--- src/rtl/module_display_scan_ctrl.sv ---
// rtl/module_display_scan_ctrl.sv - seven-segment scan controller with frame-aligned word loading
module module_display_scan_ctrl #(
  parameter int N_DIGITS   = 8,
  parameter bit ACTIVE_LOW = 1
) (
  input  logic                  clk_10Mhz_i,
  input  logic                  reset_i,
  input  logic                  tick_i,
  input  logic [4*N_DIGITS-1:0] data_i,
  input  logic                  load_valid_i,
  output logic                  load_ready_o,
  input  logic                  blank_lz_i,
  output logic [N_DIGITS-1:0]   anodo_o,
  output logic [6:0]            catodo_o,
  output logic [2:0]            digit_idx_o
);

  typedef enum logic [1:0] {OFF, BLANK, DRIVE} state_t;

  localparam logic [N_DIGITS-1:0] AN_OFF   = ACTIVE_LOW ? {N_DIGITS{1'b1}} : {N_DIGITS{1'b0}};
  localparam logic [6:0]          SEG_OFF  = ACTIVE_LOW ? 7'h7F : 7'h00;
  localparam logic [N_DIGITS-1:0] AN_ONE   = {{(N_DIGITS-1){1'b0}}, 1'b1};
  localparam logic [2:0]          LAST_IDX = 3'(N_DIGITS-1);

  state_t                state_q;
  logic [4*N_DIGITS-1:0] disp_q;
  logic [4*N_DIGITS-1:0] pend_q;
  logic                  pend_full_q;
  logic [2:0]            idx_q;

  logic [3:0]            cur_nibble;
  logic                  upper_zero;
  logic                  suppress;
  logic                  accept;
  logic [N_DIGITS-1:0]   an_onehot;
  logic [6:0]            seg_code;

  // Active-high segment pattern {g,f,e,d,c,b,a} for a hex nibble
  function automatic logic [6:0] hex_decode(input logic [3:0] n);
    logic [6:0] s;
    case (n)
      4'h0: s = 7'h3F;
      4'h1: s = 7'h06;
      4'h2: s = 7'h5B;
      4'h3: s = 7'h4F;
      4'h4: s = 7'h66;
      4'h5: s = 7'h6D;
      4'h6: s = 7'h7D;
      4'h7: s = 7'h07;
      4'h8: s = 7'h7F;
      4'h9: s = 7'h6F;
      4'hA: s = 7'h77;
      4'hB: s = 7'h7C;
      4'hC: s = 7'h39;
      4'hD: s = 7'h5E;
      4'hE: s = 7'h79;
      default: s = 7'h71;
    endcase
    return s;
  endfunction

  // Select the current digit and detect whether it and every digit above it are zero
  always_comb begin
    cur_nibble = 4'h0;
    upper_zero = 1'b1;
    for (int i = 0; i < N_DIGITS; i++) begin
      if (3'(i) == idx_q) cur_nibble = disp_q[4*i +: 4];
      if ((3'(i) >= idx_q) && (disp_q[4*i +: 4] != 4'h0)) upper_zero = 1'b0;
    end
  end

  assign suppress    = blank_lz_i && (idx_q != 3'd0) && upper_zero;
  assign accept      = load_valid_i && load_ready_o;
  assign an_onehot   = AN_ONE << idx_q;
  assign seg_code    = hex_decode(cur_nibble);
  assign digit_idx_o = idx_q;

  // Scan FSM, pending-word buffer and registered display outputs
  always_ff @(posedge clk_10Mhz_i) begin
    if (reset_i) begin
      state_q      <= OFF;
      disp_q       <= '0;
      pend_q       <= '0;
      pend_full_q  <= 1'b0;
      load_ready_o <= 1'b1;
      idx_q        <= 3'd0;
      anodo_o      <= AN_OFF;
      catodo_o     <= SEG_OFF;
    end else begin
      // ready is low whenever the buffer is full, so an accept never
      // coincides with the boundary transfer below
      if (accept) begin
        pend_q       <= data_i;
        pend_full_q  <= 1'b1;
        load_ready_o <= 1'b0;
      end
      case (state_q)
        OFF: begin
          anodo_o  <= AN_OFF;
          catodo_o <= SEG_OFF;
          if (tick_i) state_q <= BLANK;
        end
        BLANK: begin
          state_q <= DRIVE;
          if (suppress) begin
            anodo_o  <= AN_OFF;
            catodo_o <= SEG_OFF;
          end else begin
            anodo_o  <= ACTIVE_LOW ? ~an_onehot : an_onehot;
            catodo_o <= ACTIVE_LOW ? ~seg_code : seg_code;
          end
        end
        DRIVE: begin
          if (tick_i) begin
            state_q  <= BLANK;
            anodo_o  <= AN_OFF;
            catodo_o <= SEG_OFF;
            if (idx_q == LAST_IDX) begin
              idx_q <= 3'd0;
              // Frame boundary: swap in the pending word so a frame is never mixed
              if (pend_full_q) begin
                disp_q       <= pend_q;
                pend_full_q  <= 1'b0;
                load_ready_o <= 1'b1;
              end
            end else begin
              idx_q <= idx_q + 3'd1;
            end
          end
        end
        default: begin
          state_q  <= OFF;
          anodo_o  <= AN_OFF;
          catodo_o <= SEG_OFF;
        end
      endcase
    end
  end

endmodule
--- config.mk ---
export PLATFORM = asap7
export DESIGN_NAME = module_display_scan_ctrl
export DESIGN_NICKNAME = d
export VERILOG_FILES = /design/src/rtl/module_display_scan_ctrl.sv
export SDC_FILE = /design/constraint.sdc
export NUM_CORES = 1
export LEC_CHECK = 0
export ABC_AREA = 1
export BUFFER_PORTS_ARGS = -buffer_cell BUFx2_ASAP7_75t_R
export CAP_MARGIN = 40
export CORE_UTILIZATION = 25
export CORNER = BC
export CTS_CLUSTER_SIZE = 30
export DETAILED_ROUTE_END_ITERATION = 8
export GPL_ROUTABILITY_DRIVEN = 0
export SLEW_MARGIN = 0
export SYNTH_ARGS = -nofsm -noshare
export SYNTH_HDL_FRONTEND = slang
export SYNTH_SLANG_ARGS = --single-unit
--- constraint.sdc ---
# times in ps, capacitances in fF
create_clock -name clk_10Mhz_i -period 264 [get_ports clk_10Mhz_i]
set_input_delay 52.8 -clock clk_10Mhz_i [delete_from_list [all_inputs] [get_ports clk_10Mhz_i]]
set_output_delay 52.8 -clock clk_10Mhz_i [all_outputs]
set_load 5 [all_outputs]
### Word level (Yosys, flattened, before mapping)

Memories as Yosys holds them, arrays and structs flattened.
Index checks and enable logic that the tools add are counted.

* mux-type cells: 35
* reduce and logical (&&, ||, !) cells: 24
* equal/unequal tests: 12
* bitwise gates (word level): 2
* magnitude comparators: 7
* add/sub/neg operators: 1
* shifts and indexed selects: 1

Operators with widths (number)
* 4-bit two-way mux: 8
* 4-bit nonzero test: 8
* 1-bit two-way mux: 18
* 8-bit two-way mux: 2
* 8-bit one-hot mux with 2 select lines: 1
* 7-bit two-way mux: 2
* 7-bit one-hot mux with 2 select lines: 1
* 3-bit == test, first input constant: 4
* 1-bit logical AND: 10
* 3-bit >= comparator, first input constant: 3
* 8-bit NOT: 1
* 1-bit by 3-bit << shifter with 8-bit output, first input constant: 1
* 7-bit NOT: 1
* 2-bit by 3-bit == test with 1-bit output, first input constant: 2
* 1-bit by 3-bit >= comparator with 1-bit output, first input constant: 2
* 2-bit by 3-bit >= comparator with 1-bit output, first input constant: 2
* 2-bit one-hot mux with 2 select lines: 1
* 4-bit AND reduction: 1
* 3-bit by 1-bit adder with 3-bit output, second input constant: 1
* 1-bit by 3-bit == test with 1-bit output, first input constant: 1
* 3-bit == test, second input constant: 1
* 3-bit logical NOT: 1
* 3-bit two-way mux: 1
* 3-bit nonzero test: 1
* 8 further kinds: 8

* register bits after elaboration: 86
* word-level logic and storage cells: 91
* bits in read-only memories: 112
* memories: 1

Memories
* (no name shown): words 16, width 7, read ports 1, clocked after memory_dff 0, wr ports 0, RTL line 41 `case (n)`

### Depth between registers and ports, before layout

Gate-level depths: netlist of the first run.

* word-level depth: 13
* depth in mapped cells: 13
* gate-level depth less buffers: 12

### Least setup slack after synthesis of the first run

Ideal clock, no wire load.

* path type: flip-flop to flip-flop
* start: reg idx_q[2] (netlist: digit_idx_o[2])
* end: reg catodo_o[3]
* arrival time: 206.2 ps
* setup slack: 49.3 ps
* path buffers: 1
* required time: 255.5 ps
* cell stages (with the launch flop): 12
* library setup time: 8.5 ps
* path through: DFFHQNx1 -> INVx4 -> BUFx12f -> NAND3x1 -> NAND2x1 -> NOR2x2 -> NAND2x2 -> OAI21x1 -> NOR2x1 -> NOR2x1 -> OAI21x1 -> NAND2x2

* longest elaborated chain between the ends: 13
* elaborated cells between the ends (all ways): 45
* those cells by class: order compare (7); eq/ne (7); mux (18); bitwise (1); reduce/logical (11); memory (1)

Ends and longest elaborated chain
* start, declared: RTL line 29 `logic [2:0] idx_q;`
* start signal, assigned: RTL line 127 `idx_q <= idx_q + 3'd1;`
* 3-bit logical NOT or 1-bit by 3-bit >= comparator with 1-bit output (tied branches): RTL line 67, 68
* 4-bit two-way mux or 1-bit logical AND (tied branches): RTL line 67, 68
* 4-bit two-way mux or 1-bit two-way mux (tied branches) (7 in a row): RTL line 67, 68
* memory read 16 x 7 bit or 1-bit two-way mux (tied branches)
* 7-bit NOT or 1-bit logical AND (tied branches): RTL line 110, 72
* 7-bit two-way mux *: RTL line 105 `if (suppress) begin`
* 7-bit one-hot mux with 2 select lines *: RTL line 97 `case (state_q)`
* end signal, assigned: RTL line 110 `catodo_o <= ACTIVE_LOW ? ~seg_code : seg_code;`
* end, declared: RTL line 14 `output logic [6:0] catodo_o,`

Every way passes the cells marked *; elsewhere a longest branch is shown, timed or not.
A chain may end at the register's enable or synchronous reset.

### Final worst setup path of the first run

* start: reg idx_q[1] (netlist: digit_idx_o[1])
* end: reg catodo_o[5]

Same word-level chain as after synthesis.

==> results.cfg, run 1 <==
[status]
status = complete, no violations

[floorplanning]
io_pins = 56
fp.dieW_um = 18.0
fp.dieArea_um2 = 326
core_um2 = 255
die-height_um = 18.0
placementRows = 59
initial_utilization = 0.253

[clock_network]
path_clk_slew_ps = 21
postCtsSetupRepairBufs = 0
ctsRootBufferMaster = BUFx4
clockBufferDepth = 2
worstSkewPairLatency_ps = 49
cts_inserted_buffers = 9
cts_tree = built
cts_resized = 0
htree_num_levels = 3
hold_buffers = 0
clock_sinks = 86

[pwr]
power.total_uw = 962
vdd_ir_drop_max_mv = 3.65
p_leak_nw = 44.3
powerDensity_nw_per_um2 = 13400

[route]
wl_m4_um = 78
m2_length_um = 536
firstDrtPassIters = 3
antenna_left = 0
m3_length_um = 546
vias = 4039
vias_per_cell = 6.19
drt_iter0_markers = 70
routedWlPerCell_um = 1.82
wirelength_um = 1190
drc = 0

[placement]
hpwlAfterDp_um = 907
dp_cells = 637
portBuffers = 55
placed_area_um2 = 69.9
place_ws_ps = 19.4

[finish]
diodes = 0
final_cell_area_um2 = 72.0
drive_above_1_share = 0.318
seq_area_um2 = 25.1
final_common_cell = DFFHQNx1
multi_input_area_um2 = 33.7
fin_util = 0.283
n_fill_cell = 1137
stdcell_count = 653
layout_common_cells = 86 x DFFHQNx1, 70 x NAND2x1, 55 x BUFx2, 50 x AO21x1, 43 x AOI21x1
nets = 567
area_growth_pct = 11.8

[timing]
max_slew_margin = 0.715
setup_viol = 0
worstMarginPinSlew_ps = 91.3
fin_crit_ps = 246
max_freq_mhz = 4060
post-route-period-util = 0.933
layout_setup_ws_ps = 17.6
drv_slew = 0
whs_ps = 15.7
fin_tns_setup_ps = 0
fin_worst_skew_ps = 4.19
rsz0062_at_grt = false
finalHoldViolations = 0

[synthesis]
ys_ff_latch = 86
syn_area_per_cell_um2 = 0.134
syn-num-nets = 518
synth-seq-area-share = 0.390
syn_area_um2 = 64.4
ys_warn_count = 1
synth_cells = 481
yosysUniqueCellTypes = 33

[grt]
grt_max_degree = 40
grt_pass1_wl_um = 1930
grt_usage = 0.0461
grt_pass1_vias = 3853
overflow = 0

[critical_path]
worst-path-max-fanout = 17
crit_path_max_incr_delay_ps = 41
crit_required_ps = 303
crit_arrival_ps = 286
slowest_stage = DFFHQNx1
end_kind = flip-flop
crit_type = reg2reg
critPathLaunchType = flip-flop
cp_cell_sequence = BUFx6f -> INVx8 -> NOR2x2 -> NAND3x1 -> NAND3x1 -> NOR2x1 -> OAI21x1 -> AND3x1 -> OAI21x1 -> NAND2x2

[flow_run]
cap_violations = 0

[hold_path]
min_path_type = in2reg
-- registers in the layout, indices dropped and copies added, names as in the netlist --
signal and cells:
disp_q 32, pend_q 32, anodo_o 8, catodo_o 7, digit_idx_o 3, state_q 2, load_ready_o 1, pend_full_q 1
-- kinds of logic (layout without fill, tap and decap cells) --
group           Yosys count  count (layout)  synth area share
compound gates          162             162             0.271
buf+inv                  78             132            0.0874
flops                    86              86             0.390
simple gates            155             155             0.252
-- worst max-delay path: cells and delay by family (launching register included) --
kind	cells	cell delay, ps
simple gates	6	108
flops	1	41
compound gates	2	39
buf+inv	2	36
-- worst paths after layout --
kind	start	to	slack [ps]	cells after the start
min	tick_i	state_q[0]	16	2
min reg2reg	disp_q[2]	disp_q[2]	37	1
max reg2reg	digit_idx_o[1]	catodo_o[5]	18	10
max	digit_idx_o[1]	catodo_o[5]	18	10
-- per-layer routing --
| layer | part of all wire | up-vias | global-route usage |
|---|---|---|---|
| M1 | - | 1703 | - |
| M2 | 0.45 | 2182 | 0.113 |
| M3 | 0.46 | 125 | 0.0848 |
| M4 | 0.066 | 29 | 0.0183 |
| M5 | 0.020 | 0 | 0.0105 |
| M6 | 0 | 0 | 0 |
| M7 | 0 | - | 0 |
-- synthesized netlist by cell type (all sizes together) --
| library cell | number | area [um2] |
|---|---|---|
| OR3 | 1 | 0.0875 |
| AO22 | 1 | 0.131 |
| OA22 | 1 | 0.146 |
| AOI21 | 43 | 5.02 |
| NAND3 | 14 | 2.64 |
| BUF | 31 | 3.24 |
| AND3 | 10 | 0.875 |
| OAI22 | 2 | 0.292 |
| AND4 | 4 | 0.408 |
| AND2 | 10 | 0.875 |
| AND5 | 1 | 0.117 |
| NAND2 | 79 | 7.44 |
| OA21 | 8 | 0.816 |
| AO21 | 50 | 4.37 |
| NOR2 | 34 | 3.56 |
| OA211 | 33 | 3.85 |
| INV | 47 | 2.39 |
| AOI22 | 1 | 0.146 |
| OAI21 | 23 | 2.68 |
| DFFHQN | 86 | 25.1 |
| OR4 | 2 | 0.204 |
-- report_power, final --
| group | leakage (nW) | internal [mW] | switching (mW) | total (mW) |
|---|---|---|---|---|
| Sequential | 13.5 | 0.510 | 0.0139 | 0.524 |
| Combinational | 29.4 | 0.0543 | 0.0562 | 0.110 |
| Clock | 1.44 | 0.139 | 0.188 | 0.327 |
-- cell type report --
class	instances	area share
multi-input cells	317	0.468
flip-flops and latches	86	0.349
repair buffers	69	0.0744
well taps	118	0.0478
inverters	47	0.0334
clock buffers	12	0.0193
clock inverters	4	0.00892
(Power assumes the default switching activity.)
==> run 2: changes to the inputs <==
--- a/config.mk
+++ b/config.mk
@@ -6,12 +6,12 @@
 export NUM_CORES = 1
 export LEC_CHECK = 0
 export ABC_AREA = 1
-export BUFFER_PORTS_ARGS = -buffer_cell BUFx2_ASAP7_75t_R
 export CAP_MARGIN = 40
 export CORE_UTILIZATION = 25
 export CORNER = BC
 export CTS_CLUSTER_SIZE = 30
 export DETAILED_ROUTE_END_ITERATION = 8
+export DONT_BUFFER_PORTS = 1
 export GPL_ROUTABILITY_DRIVEN = 0
 export SLEW_MARGIN = 0
 export SYNTH_ARGS = -nofsm -noshare
==> constraint.sdc (replaced) <==
# times in ps, capacitances in fF
create_clock -name clk_10Mhz_i -period 264 [get_ports clk_10Mhz_i]
set_input_delay 26.4 -clock clk_10Mhz_i [delete_from_list [all_inputs] [get_ports clk_10Mhz_i]]
set_output_delay 26.4 -clock clk_10Mhz_i [all_outputs]
set_load 5 [all_outputs]
==> run 2 against run 1 <==
Against the previous run:
- clock skew decreased by 0.71 ps
- highest routed layer unchanged
- cell count increased by 2.1%
- first-iteration DRC count increased by 23%
- core utilization increased by 0.65 points
- largest cell class unchanged
- global-route usage increased by 0.15 points
- clock power increased by 14%
- die area unchanged
==> results.cfg, run 2 (synthesized netlist as in run 1, its figures left out) <==
[route]
vias_per_cell = 6.30
firstDrtPassIters = 3
wirelength_um = 1230
drt_iter0_markers = 86
vias = 4201
drc = 0
antenna_left = 0
routedWlPerCell_um = 1.84

[pwr]
powerDensity_nw_per_um2 = 13900
vdd_ir_drop_max_mv = 3.34
p_leak_nw = 44.8

[timing]
max_freq_mhz = 4120
max_slew_margin = 0.661
layout_setup_ws_ps = 21.6
post-route-period-util = 0.918
rsz0062_at_grt = false
fin_crit_ps = 242
fin_worst_skew_ps = 3.48
fin_tns_setup_ps = 0
setup_viol = 0
finalHoldViolations = 0
drv_slew = 0
worstMarginPinSlew_ps = 108

[grt]
overflow = 0
grt_pass1_vias = 4015
grt_max_degree = 40
grt_usage = 0.0476
grt_pass1_wl_um = 2000

[critical_path]
reg2reg_slack_ps = 22
end_kind = flip-flop
crit_path_start = digit_idx_o[1]
critPathLaunchType = flip-flop
crit_arrival_ps = 281
crit_required_ps = 302
r2r-start = digit_idx_o[1]
worst-path-max-fanout = 17
crit_type = reg2reg

[clock_network]
ctsRootBufferMaster = BUFx4
path_clk_slew_ps = 22
postCtsSetupRepairBufs = 0
clock_sinks = 86
cts_tree = built
clockBufferDepth = 2
cts_inserted_buffers = 9
worstSkewPairLatency_ps = 50
hold_buffers = 70
cts_resized = 0
htree_num_levels = 3

[placement]
hpwlAfterDp_um = 924
portBuffers = 0
place_ws_ps = 22.4

[finish]
final_common_cell = DFFHQNx1
area_growth_pct = 14.4
nets = 581
diodes = 0
fin_util = 0.289
layout_common_cells = 86 x DFFHQNx1, 70 x NAND2x1, 70 x BUFx2, 50 x AO21x1, 43 x AOI21x1
drive_above_1_share = 0.335
reg_top3 = disp_q (32), pend_q (32), anodo_o (8)

[floorplanning]
core_um2 = 255
io_pins = 56
initial_utilization = 0.253
die-height_um = 18.0
fp.dieArea_um2 = 326
fp.dieW_um = 18.0
placementRows = 59

[hold_path]
min_path_type = in2reg
holdCritStartpoint = load_valid_i

[flow_run]
cap_violations = 0

[status]
status = complete, no violations
==> run 2: changes by cell type in the layout (fill, tap and decap cells not counted) <==
| cell | change |
|---|---|
| INVx3 | +1 |
| BUFx6f | +2 |
| BUFx4f | -2 |
| INVx5 | -1 |
| BUFx2 | +15 |
| BUFx3 | -3 |
| CKINVDCx6p67 | +1 |
| BUFx24 | +1 |
==> run 2: through the flow <==
stage / total power, mW / area (um2) / std cells / hold WS (ps)
6_report: 1.02 / 73.6 / 667 / 5.72
5_1_grt: 1.05 / 73.6 / 667 / 3.70
4_1_cts: 1.02 / 73.6 / 667 / 3.80
3_5_place_dp: 0.636 / 65.9 / 581 / 28.2
3_3_place_gp: 0.635 / 65.9 / 581 / 27.9
2_1_floorplan: 0.633 / 64.4 / 481 / 27.0
==> run 2: worst max-delay path, stage by stage (launching register included) <==
cell	delay, ps
DFFHQNx1	41
BUFx6f	22
INVx8	18
NAND2x1	11
INVx1	8
NOR2x1	12
INVx1	8
AOI21x1	10
NOR2x1	22
OAI21x1	27
AND3x1	25
OAI21x1	10
NAND2x2	8
==> run 2: routing by layer <==
layer,part of all wire,global-route usage,wire (um),vias up
M7,0,0,0,-
M5,0.029,0.0123,36,0
M6,0,0,0,0
M1,-,-,-,1731
M4,0.073,0.0211,90,34
M2,0.43,0.113,529,2285
M3,0.46,0.0881,569,151
==> run 2: cell type report <==
class                      count  area (um2)
fill                        1118         181
multi-input combinational    317        33.7
sequential                    86        25.1
timing repair buffer          83        6.47
tap                          118        3.44
inverter                      47        2.41
clock buffer                  11        1.59
clock inverter                 5       0.962
==> run 2: worst paths after layout <==
check,to,cells after the start
setup / recovery,catodo_o[5],12
setup reg to reg,catodo_o[5],12
hold reg to reg,disp_q[2],1
hold / removal,load_ready_o,4
==> run 2: report_power, final <==
| group | total, mW | switching (mW) | internal, mW |
|---|---|---|---|
| clock network | 0.373 | 0.198 | 0.175 |
| registers | 0.524 | 0.0134 | 0.510 |
| logic | 0.124 | 0.0600 | 0.0637 |
==> run 3: changes to the inputs <==
--- a/config.mk
+++ b/config.mk
@@ -13,6 +13,7 @@
 export DETAILED_ROUTE_END_ITERATION = 8
 export DONT_BUFFER_PORTS = 1
 export GPL_ROUTABILITY_DRIVEN = 0
+export GPL_TIMING_DRIVEN = 0
 export SLEW_MARGIN = 0
 export SYNTH_ARGS = -nofsm -noshare
 export SYNTH_HDL_FRONTEND = slang
==> run 3 against run 2 <==
Against the previous run:
- non-clock buffer count rose by 18
- hold slack got worse by 2.2 ps
- power fell by 2.5%
- fmax rose by 3.5%
- via count rose by 0.83%
- die area did not move
- global-route usage rose by 0.31 points
- sequential share of layout area fell by 0.56 points
- sequential power barely moved
- register-to-register slack improved by 8 ps
- largest power group unchanged
==> results.cfg, run 3 (synthesized netlist as in run 1, its figures left out) <==
[status]
status = complete, no violations

[placement]
portBuffers = 0
hpwlAfterDp_um = 1040
dp_cells = 599

[route]
firstDrtPassIters = 3
wl_m4_um = 79
routedWlPerCell_um = 1.90
antenna_left = 0
drt_iter0_markers = 48
m2_length_um = 556
wirelength_um = 1300
vias = 4236
vias_per_cell = 6.19
m3_length_um = 638
drc = 0

[clock_network]
postCtsSetupRepairBufs = 0
path_clk_slew_ps = 21
clockBufferDepth = 2
clock_sinks = 86
worstSkewPairLatency_ps = 50
cts_tree = built
htree_num_levels = 3
cts_resized = 0
cts_inserted_buffers = 9
ctsRootBufferMaster = BUFx4

[grt]
overflow = 0
grt_pass1_wl_um = 2100
grt_pass1_vias = 4190
grt_max_degree = 16
grt_usage = 0.0507

[finish]
stdcell_count = 684
n_fill_cell = 1154
reg_top3 = disp_q (32), pend_q (32), anodo_o (8)
area_growth_pct = 16.3
layout_common_cells = 86 x BUFx2, 86 x DFFHQNx1, 70 x NAND2x1, 50 x AO21x1, 43 x AOI21x1
diodes = 0
nets = 599
drive_above_1_share = 0.353

[pwr]
pwr-share-seq = 0.527
p_leak_nw = 47.0
swShare = 0.265
p_clk_frac = 0.344
internal-power_uw = 731
combPwrFrac = 0.129
vdd_ir_drop_max_mv = 3.23
switchingPower_uw = 263
powerDensity_nw_per_um2 = 13300

[timing]
fin_worst_skew_ps = 3.85
post-route-period-util = 0.888
fin_tns_setup_ps = 0
max_freq_mhz = 4270
max_slew_margin = 0.830
rsz0062_at_grt = false
worstMarginPinSlew_ps = 54.3
setup_viol = 0
fin_crit_ps = 234
finalHoldViolations = 0
drv_slew = 0

[critical_path]
crit_arrival_ps = 274
r2r-start = digit_idx_o[2]
r2r-end = disp_q[12]
critPathLaunchType = flip-flop
end_kind = flip-flop
crit_type = reg2reg
crit_required_ps = 303
worst-path-max-fanout = 10
slowest_stage = DFFHQNx1
rr_worst_depth = 8
crit_buf_inv = 3
crit_path_start = digit_idx_o[2]
cp_cell_sequence = INVx4 -> BUFx12f -> AND2x2 -> NAND2x1 -> NOR2x1 -> BUFx3 -> AO21x1 -> AOI21x1
path_delay_family = buffers and inverters
reg2reg_slack_ps = 30
crit_path_max_incr_delay_ps = 60

[floorplanning]
io_pins = 56
die-height_um = 18.0
placementRows = 59
core_um2 = 255
initial_utilization = 0.253
fp.dieW_um = 18.0
fp.dieArea_um2 = 326

[hold_path]
holdCritStartpoint = reset_i
min_path_type = in2reg
whs_path_depth = 3
hold_path_end = disp_q[24]

[flow_run]
cap_violations = 0
run 3: changes by cell type in the layout (fill, tap and decap cells not counted), moves of 2 or more:
cell,change
BUFx12f,+3
BUFx2,+16
BUFx3,-2
INVx6,+2
BUFx4f,+3
run 3: how the worst max path moves through the flow:
| stage | to | depth (start not counted) |
|---|---|---|
| after global placement | disp_q[12] | 8 |
| after detailed placement | disp_q[12] | 8 |
| after floorplan | catodo_o[3] | 11 |
| after CTS | disp_q[12] | 8 |
| after global routing | disp_q[12] | 8 |
| final | disp_q[12] | 8 |
run 3: power by group through the flow:
stage | Combinational [mW] | Clock, mW | Sequential, mW
floorplan | 0.0913 | 0 | 0.541
global placement | 0.100 | 0 | 0.543
detailed placement | 0.101 | 0 | 0.543
CTS | 0.129 | 0.343 | 0.524
global route | 0.136 | 0.358 | 0.525
finish | 0.129 | 0.342 | 0.524
run 3: worst register-to-register path, delay by kind of cell (launching register included):
| kind | cells | stage delay [ps] |
|---|---|---|
| AOI/OAI and AO/OA | 2 | 32 |
| buffers and inverters | 3 | 67 |
| DFF | 1 | 60 |
| and+or+nand+nor | 3 | 66 |
run 3: area by class of cell:
| type | instances | area (um2) | area share |
|---|---|---|---|
| multi-input cells | 317 | 33.7 | 0.450 |
| repair buffers | 70 | 5.10 | 0.0682 |
| clock inverters | 4 | 0.452 | 0.00604 |
| clock buffers | 11 | 1.47 | 0.0197 |
| plain buffers | 31 | 3.24 | 0.0433 |
| flip-flops and latches | 86 | 25.1 | 0.335 |
| inverters | 47 | 2.39 | 0.0320 |
| well taps | 118 | 3.44 | 0.0460 |
run 3: layer usage:
metal,GRT usage,share of wire
M7,0,0
M6,0,0
M5,0.0111,0.022
M4,0.0193,0.061
M3,0.102,0.49
M2,0.115,0.43
run 3: through the flow:
step           hold WS (ps)  instance area [um2]   util  power [mW]  setup slack, ps
3_5_place_dp           27.9                 67.8  0.266       0.644             33.3
3_3_place_gp           27.9                 67.8  0.266       0.643             33.8
6_report               3.55                 74.8  0.294       0.994             29.7
2_1_floorplan          27.0                 64.4      -       0.633             49.3
5_1_grt                2.14                 74.8  0.294        1.02             24.3
4_1_cts               0.362                 74.8  0.294       0.995             33.0
run 3: timing repair:
action                                  4_1_cts  5_1_grt
endpoints found under the setup margin        0        0
endpoints found under the hold margin        35        2
hold buffers                                 69        1
